`src/rtl/seq_mult.sv`:
```
// seq_mult: sequential radix-2 shift-add multiplier with a start/busy/done
// handshake. Signed operands are turned into magnitudes on capture, the
// unsigned product is built one partial product per clock, and the sign is
// applied once at the end. Fixed latency of WIDTH+2 cycles from start.
module seq_mult #(
  parameter int WIDTH = 8
) (
  input  logic               clk,
  input  logic               rst_n,
  input  logic               start,
  input  logic               signed_mode,
  input  logic [WIDTH-1:0]   a,
  input  logic [WIDTH-1:0]   b,
  output logic               busy,
  output logic               done,
  output logic [2*WIDTH-1:0] p
);

  // Counter must reach WIDTH-1 as its last compared value.
  localparam int CW = $clog2(WIDTH + 1);

  typedef enum logic [1:0] {
    IDLE = 2'd0,
    CALC = 2'd1,
    FIN  = 2'd2
  } state_t;

  state_t             state_r;
  logic [WIDTH-1:0]   mcand_r;
  logic [WIDTH-1:0]   mplier_r;
  logic [2*WIDTH-1:0] acc_r;
  logic [CW-1:0]      cnt_r;
  logic               neg_r;
  logic               busy_r;
  logic               done_r;
  logic [2*WIDTH-1:0] p_r;

  logic [WIDTH:0]     addend_s;
  logic [WIDTH:0]     sum_s;
  logic [2*WIDTH-1:0] acc_next_s;

  // Two's-complement negation of an operand-width value.
  function automatic logic [WIDTH-1:0] twos_w(input logic [WIDTH-1:0] x);
    return (~x) + WIDTH'(1);
  endfunction

  // Two's-complement negation of a product-width value.
  function automatic logic [2*WIDTH-1:0] twos_p(input logic [2*WIDTH-1:0] x);
    return (~x) + (2*WIDTH)'(1);
  endfunction

  // Magnitude of an operand; the most negative value maps to 2^(WIDTH-1),
  // which still fits as an unsigned WIDTH-bit number.
  function automatic logic [WIDTH-1:0] mag(input logic [WIDTH-1:0] x,
                                           input logic             sm);
    if (sm && x[WIDTH-1]) begin
      return twos_w(x);
    end else begin
      return x;
    end
  endfunction

  // One shift-add step: conditionally add the multiplicand into the upper
  // half (keeping the carry), then shift {carry, acc} right by one.
  always_comb begin
    addend_s = {(WIDTH+1){1'b0}};
    if (mplier_r[0]) begin
      addend_s = {1'b0, mcand_r};
    end else begin
      addend_s = {(WIDTH+1){1'b0}};
    end
    sum_s      = {1'b0, acc_r[2*WIDTH-1:WIDTH]} + addend_s;
    acc_next_s = {sum_s, acc_r[WIDTH-1:1]};
  end

  // Control FSM and datapath registers; all outputs come straight from flops.
  always_ff @(posedge clk or negedge rst_n) begin
    if (!rst_n) begin
      state_r  <= IDLE;
      mcand_r  <= {WIDTH{1'b0}};
      mplier_r <= {WIDTH{1'b0}};
      acc_r    <= {(2*WIDTH){1'b0}};
      cnt_r    <= {CW{1'b0}};
      neg_r    <= 1'b0;
      busy_r   <= 1'b0;
      done_r   <= 1'b0;
      p_r      <= {(2*WIDTH){1'b0}};
    end else begin
      done_r <= 1'b0;
      case (state_r)
        IDLE: begin
          if (start) begin
            mcand_r  <= mag(a, signed_mode);
            mplier_r <= mag(b, signed_mode);
            neg_r    <= signed_mode & (a[WIDTH-1] ^ b[WIDTH-1]);
            acc_r    <= {(2*WIDTH){1'b0}};
            cnt_r    <= {CW{1'b0}};
            busy_r   <= 1'b1;
            state_r  <= CALC;
          end
        end
        CALC: begin
          acc_r    <= acc_next_s;
          mplier_r <= {1'b0, mplier_r[WIDTH-1:1]};
          cnt_r    <= cnt_r + CW'(1);
          if (cnt_r == CW'(WIDTH - 1)) begin
            state_r <= FIN;
          end
        end
        FIN: begin
          if (neg_r) begin
            p_r <= twos_p(acc_r);
          end else begin
            p_r <= acc_r;
          end
          done_r  <= 1'b1;
          busy_r  <= 1'b0;
          state_r <= IDLE;
        end
        default: begin
          busy_r  <= 1'b0;
          state_r <= IDLE;
        end
      endcase
    end
  end

  assign busy = busy_r;
  assign done = done_r;
  assign p    = p_r;

endmodule

```
`config.mk`:
```
export PLATFORM = asap7
export DESIGN_NAME = seq_mult
export DESIGN_NICKNAME = d
export VERILOG_FILES = /design/src/rtl/seq_mult.sv
export SDC_FILE = /design/constraint.sdc
export NUM_CORES = 1
export LEC_CHECK = 0
export ABC_AREA = 1
export BUFFER_PORTS_ARGS = -buffer_cell BUFx2_ASAP7_75t_R
export CAP_MARGIN = 30
export CELL_PAD_IN_SITES_DETAIL_PLACEMENT = 1
export CELL_PAD_IN_SITES_GLOBAL_PLACEMENT = 1
export CORE_MARGIN = 2
export CORE_UTILIZATION = 52
export CORNER = TC
export DETAILED_ROUTE_END_ITERATION = 8
export PLACE_DENSITY_LB_ADDON = 0.08
export SETUP_SLACK_MARGIN = 15.0
export SLEW_MARGIN = 20
export SYNTH_ARGS = -nofsm -noshare
export SYNTH_HDL_FRONTEND = slang
export SYNTH_SLANG_ARGS = --single-unit
```
`constraint.sdc`:
```
# times in ps, capacitances in fF
create_clock -name clk -period 530 [get_ports clk]
set_clock_uncertainty 20 [all_clocks]
set_input_delay 26.5 -clock clk [delete_from_list [all_inputs] [get_ports clk]]
set_output_delay 26.5 -clock clk [all_outputs]
set_load 10 [all_outputs]
```
==> results.cfg, run 1 <==
[outcome]
status = finished clean

[finish]
synthToLayoutAreaGrowth_pct = 21.35
layout-drive-gt1-share_pct = 30.89
stdcell_count = 603
design_area_um2 = 64.31
antenna_cells = 0
layout.nets = 546

[power]
p_sw_w = 0.0004195
power.total_w = 0.0008766
sequentialPowerShare_pct = 30.5
leakagePower_nw = 43.36
combinationalPowerShare_pct = 58.3
switching_share_pct = 47.85
peakVddDrop_mv = 4.451
cellPowerDensity_mw_per_mm2 = 13630
internal_power_w = 0.0004571
p_clk_share_pct = 11.3

[yosys]
synth.distinct_cells = 32
syn_avg_cell_area_um2 = 0.1342
yosys_warnings = 1
ys_ff_latch = 57
synth_seq_area_share_pct = 40.77
synthCells = 395
syn-cell-area_um2 = 53.00

[die]
die_h_um = 14.10
rows = 36
die_area_um2 = 198.7
start_util_pct = 54.58
die_w_um = 14.10
core_um2 = 97.10
io_pins = 38

[clock_network]
cts_setup_buffers = 0
tritoncts = done
clock_latency_ps = 66
cts-root-buf = BUFx2
cts_resized = 0
cts_sinks = 57
clock_path_buffers = 2
htreeDepth = 3
path_clk_slew_ps = 34
cts_buffers = 9

[place]
gp_congestion = 0.5434
io_buffers = 37
dp.cells = 550
placed_area_um2 = 59.49
hpwl_um = 783.6
pre_cts_ws_ps = 203.6

[worst_setup_path]
cp_max_fo = 18
critical_path_class = reg -> reg
reg2regPathDepth = 4
rrSetupSlack_ps = 192
start_kind = flop
arrival_ps = 373
reg2reg_from = state_r[1]
r2r_end = mcand_r[6]
end_kind = flop
cp.required_ps = 564

[timing]
slew_headroom_pct = 48.70
fmax_mhz = 2956
fin_crit_ps = 338.3
worstMarginPinSlew_ps = 164.1
post-route-period-util_pct = 63.83
timing.final.ws_setup_ps = 191.7
finalSetupViolations = 0
finalSetupTns_ps = 0
rsz0062_at_grt = false
hold_violations = 0
finalMaxSlewViolations = 0

[drt]
drc = 0
ant_nets = 0
wl_per_cell_um = 2.090
vias = 3909
wl_mm = 1.260
via_per_inst = 6.483
drtPass1Iterations = 4
drtIter0Drc = 112

[hold_path]
hp-start = b[2]
hold_path_end = mplier_r[2]
min_path_cells = 5
hold_path_class = in -> reg

[grt]
grt_usage_pct = 6.824
grt_pass1_vias = 3562
grt_max_degree = 58
grt_first_pass_wirelength_mm = 1.758
gr-total-overflow = 0

[flow_run]
drv_cap = 0
## cell families after synthesis
| group | Yosys count | synth area share, % |
|---|---|---|
| simple gates | 117 | 20.88 |
| compound gates | 114 | 22.48 |
| buf+inv | 79 | 7.483 |
| flops | 57 | 40.77 |
| xor+xnor | 27 | 8.308 |
| other cells | 1 | 0.08253 |
## worst max path at each step
stage,start,endpoint,slack (ps),cells past startpoint
after floorplan,mplier_r[0],acc_r[12],239,8
after global placement,state_r[0],p[8],211,6
final,state_r[1],mcand_r[6],192,4
after CTS,state_r[1],mcand_r[6],196,4
after global routing,state_r[1],mcand_r[6],184,4
after detailed placement,mplier_r[0],acc_r[14],204,8
## flip-flops by register name, summed over array words and instances (netlist names)
name and cells:
cnt_r 4, p 16, mplier_r 8, acc_r 16, neg_r 1, mcand_r 8
state_r 2, done 1, busy 1
## timing repair
| action | in CTS | in global routing |
|---|---|---|
| setup endpoints to repair | 0 | 0 |
| endpoints found under the hold margin | 67 | 40 |
| hold buffers | 24 | 11 |
## worst max-delay path, stage by stage (launching register included)
cell and delay, ps:
DFFASRHQNx1 99, AND3x1 105, INVx1 60, NAND2x1 29, OAI21x1 14
## layout make-up
type / instances / area [um2]
Timing Repair Buffer: 77 / 6.153
Clock buffer: 13 / 1.385
Fill cell: 774 / 32.79
Inverter: 66 / 2.945
Multi-Input combinational cell: 258 / 27.38
Clock inverter: 3 / 0.2479
Sequential cell: 57 / 21.61
Tap cell: 72 / 2.100
Tie cell: 57 / 2.493
## through the flow
step / util, % / hold slack [ps]
final: 66.23 / 4.766
after global routing: 66.23 / 1.073
after CTS: 64.74 / 0.2307
after detailed placement: 61.26 / 37.12
after global placement: 61.26 / 36.18
after floorplan: - / -14.66
## power by group through the flow
stage                      Clock, W  Sequential [W]  Combinational (W)
after floorplan                   0        0.000253           0.000449
after global placement            0        0.000268           0.000488
after detailed placement          0        0.000269           0.000496
after CTS                 0.0000969        0.000265           0.000502
after global routing       0.000104        0.000271           0.000533
final                     0.0000990        0.000267           0.000511
## per-layer routing
metal / global-route usage [%] / vias to the layer above / wire (um)
M7: 0 / - / 0
M6: 0 / 0 / 0
M5: 2.296 / 0 / 29
M4: 2.483 / 18 / 119
M3: 13.75 / 201 / 653
M2: 14.75 / 2219 / 458
M1: - / 1471 / -
## cells in the final DEF, fill, tap and decap left out, types with 7 or more instances in the layout
cell         netlist  final
AND2x2            10     10
OA21x2            12     12
NAND2x1           29     29
TIEHIx1            1     57
NOR2x1            41     41
AND3x1             7      7
AO32x1            11     11
DFFASRHQNx1       57     57
NAND2x2            7      7
AO21x1            45     45
AOI21x1            9      9
OR3x1              8      8
XOR2x2            19     19
OAI21x1           28     28
INVx1             62     62
BUFx2             12     81
## synthesized netlist by cell type
library cell | instances | area share [%]
AND2x2 | 10 | 1.7
INVx2 | 4 | 0.44
OA21x2 | 12 | 2.3
OR2x4 | 1 | 0.22
AND2x4 | 1 | 0.28
AO21x1 | 45 | 7.4
XOR2x2 | 19 | 5.7
AO32x1 | 11 | 2.4
AO21x2 | 3 | 0.58
XOR2x1 | 4 | 1.3
BUFx2 | 12 | 1.7
XNOR2x2 | 3 | 0.91
OR3x1 | 8 | 1.3
NAND2x1 | 29 | 4.8
XNOR2x1 | 1 | 0.33
NAND3x1 | 2 | 0.61
OA211x2 | 1 | 0.22
OAI22x1 | 4 | 1.1
AOI21x1 | 9 | 2.0
AND3x1 | 7 | 1.2
AO22x2 | 1 | 0.28
INVx1 | 62 | 5.1
TIEHIx1 | 1 | 0.083
OAI21x1 | 28 | 6.2
NAND2x2 | 7 | 1.9
NOR2x2 | 2 | 0.55
OR3x2 | 3 | 0.58
DFFASRHQNx1 | 57 | 41
OR2x2 | 4 | 0.66
OR4x1 | 2 | 0.39
NOR2x1 | 41 | 6.8
BUFx6f | 1 | 0.28
(Power assumes the default switching activity.)
==> inputs of run 2 (changes only) <==
--- a/config.mk
+++ b/config.mk
@@ -11,7 +11,7 @@
 export CELL_PAD_IN_SITES_DETAIL_PLACEMENT = 1
 export CELL_PAD_IN_SITES_GLOBAL_PLACEMENT = 1
 export CORE_MARGIN = 2
-export CORE_UTILIZATION = 52
+export CORE_UTILIZATION = 48
 export CORNER = TC
 export DETAILED_ROUTE_END_ITERATION = 8
 export PLACE_DENSITY_LB_ADDON = 0.08
==> constraint.sdc (replaced) <==
# times in ps, capacitances in fF
create_clock -name clk -period 340 [get_ports clk]
set_clock_uncertainty 20 [all_clocks]
set_input_delay 17 -clock clk [delete_from_list [all_inputs] [get_ports clk]]
set_output_delay 17 -clock clk [all_outputs]
set_load 10 [all_outputs]
==> results.cfg, run 2 (synthesis results as in run 1) <==
[outcome]
status = finished clean

[die]
rows = 38
core_um2 = 106.9
die_w_um = 14.51
start_util_pct = 49.56
io_pins = 38
die_h_um = 14.51
die_area_um2 = 210.5

[place]
io_buffers = 37
gp_congestion = 0.5355
hpwl_um = 778.8
dp.cells = 561

[worst_setup_path]
end_kind = flop
arrival_ps = 323
cp.required_ps = 365
cp_max_fo = 6
rrSetupSlack_ps = 42
critical_path_class = reg -> reg
start_kind = flop

[finish]
layout.nets = 563
mostFrequentLayoutCells = BUFx2, INVx1, DFFASRHQNx1, TIEHIx1, AO21x1
synthToLayoutAreaGrowth_pct = 23.14
antenna_cells = 0
final_common_cell = BUFx2
stdcell_count = 624
layout-drive-gt1-share_pct = 33.03
fin_util_pct = 61.03

[timing]
fmax_mhz = 3356
finalSetupTns_ps = 0
finalMaxSlewViolations = 0
hold_violations = 0
fin_crit_ps = 298.0
slew_headroom_pct = 42.89
post-route-period-util_pct = 87.64
worstMarginPinSlew_ps = 182.8
whs_ps = 6.064
finalSetupViolations = 0
rsz0062_at_grt = false

[power]
sequentialPowerShare_pct = 29.4
p_clk_share_pct = 10.5
cellPowerDensity_mw_per_mm2 = 20810
peakVddDrop_mv = 7.959
combinationalPowerShare_pct = 60.0
leakagePower_nw = 44.30
switching_share_pct = 46.82
internal_power_w = 0.0007221
power.total_w = 0.001358
p_sw_w = 0.0006357

[clock_network]
cts_resized = 0
path_clk_slew_ps = 30
htreeDepth = 3
cts_setup_buffers = 0
clock_path_buffers = 2
tritoncts = done
cts_buffers = 9
cts_sinks = 57
cts-root-buf = BUFx2
cts_hold_buf = 47
clock_latency_ps = 63

[grt]
grt_pass1_vias = 3658
grt_first_pass_wirelength_mm = 1.786
gr-total-overflow = 0
grt_max_degree = 43
grt_usage_pct = 6.477

[drt]
drtIter0Drc = 52
drtPass1Iterations = 4
wl_mm = 1.090
drc = 0
wl_per_cell_um = 1.747
via_per_inst = 6.071
vias = 3788
ant_nets = 0

[flow_run]
drv_cap = 0

[hold_path]
hold_path_class = in -> reg
==> run 2: layout make-up <==
cell class,count,area [um2]
clock inverters,3,0.2479
repair buffers,94,7.057
fillers,838,41.67
tie cells,57,2.493
multi-input cells,258,27.38
clock buffers,13,1.312
well taps,76,2.216
flip-flops and latches,57,21.61
inverters,66,2.945
==> run 2: through the flow <==
step | instance area, um2 | setup WS, ps
floorplan | 55.45 | 49.49
detailed placement | 60.27 | 46.88
CTS | 65.26 | 40.66
finish | 65.26 | 42.02
global route | 65.26 | 29.45
global placement | 60.27 | 49.72
==> run 2: path summary, 6_finish.rpt <==
check                                    to  depth (start not counted)         from
worst max-delay path                  p[10]                          7     acc_r[0]
worst min-delay path            mplier_r[0]                          4         b[0]
worst max register to register        p[10]                          7     acc_r[0]
worst min register to register  mplier_r[3]                          1  mplier_r[3]
max in group asynchronous             p[13]                          5        rst_n
min in group asynchronous          acc_r[0]                          4        rst_n
==> run 2: routing by layer <==
layer	track usage, %	vias up	wire, um	share of wire (%)
M1	-	1506	-	-
M2	13.20	2102	413	38
M3	13.50	157	550	50
M4	2.783	23	98	9.0
M5	2.045	0	27	2.5
M6	0	0	0	0
M7	0	-	0	0
==> run 2: power groups by stage <==
| stage | logic (W) | registers [W] | clock network, W |
|---|---|---|---|
| final | 0.000815 | 0.000400 | 0.000143 |
| after global routing | 0.000856 | 0.000407 | 0.000151 |
| after floorplan | 0.000701 | 0.000394 | 0 |
| after CTS | 0.000818 | 0.000401 | 0.000145 |
| after global placement | 0.000791 | 0.000404 | 0 |
| after detailed placement | 0.000801 | 0.000407 | 0 |
==> run 2: critical path: stages (launching register included) <==
cell	delay, ps
DFFASRHQNx1	79
NAND2x2	26
NOR2x2	20
NAND3x1	25
AOI21x1	35
NAND2x2	28
XOR2x1	24
AO21x2	21
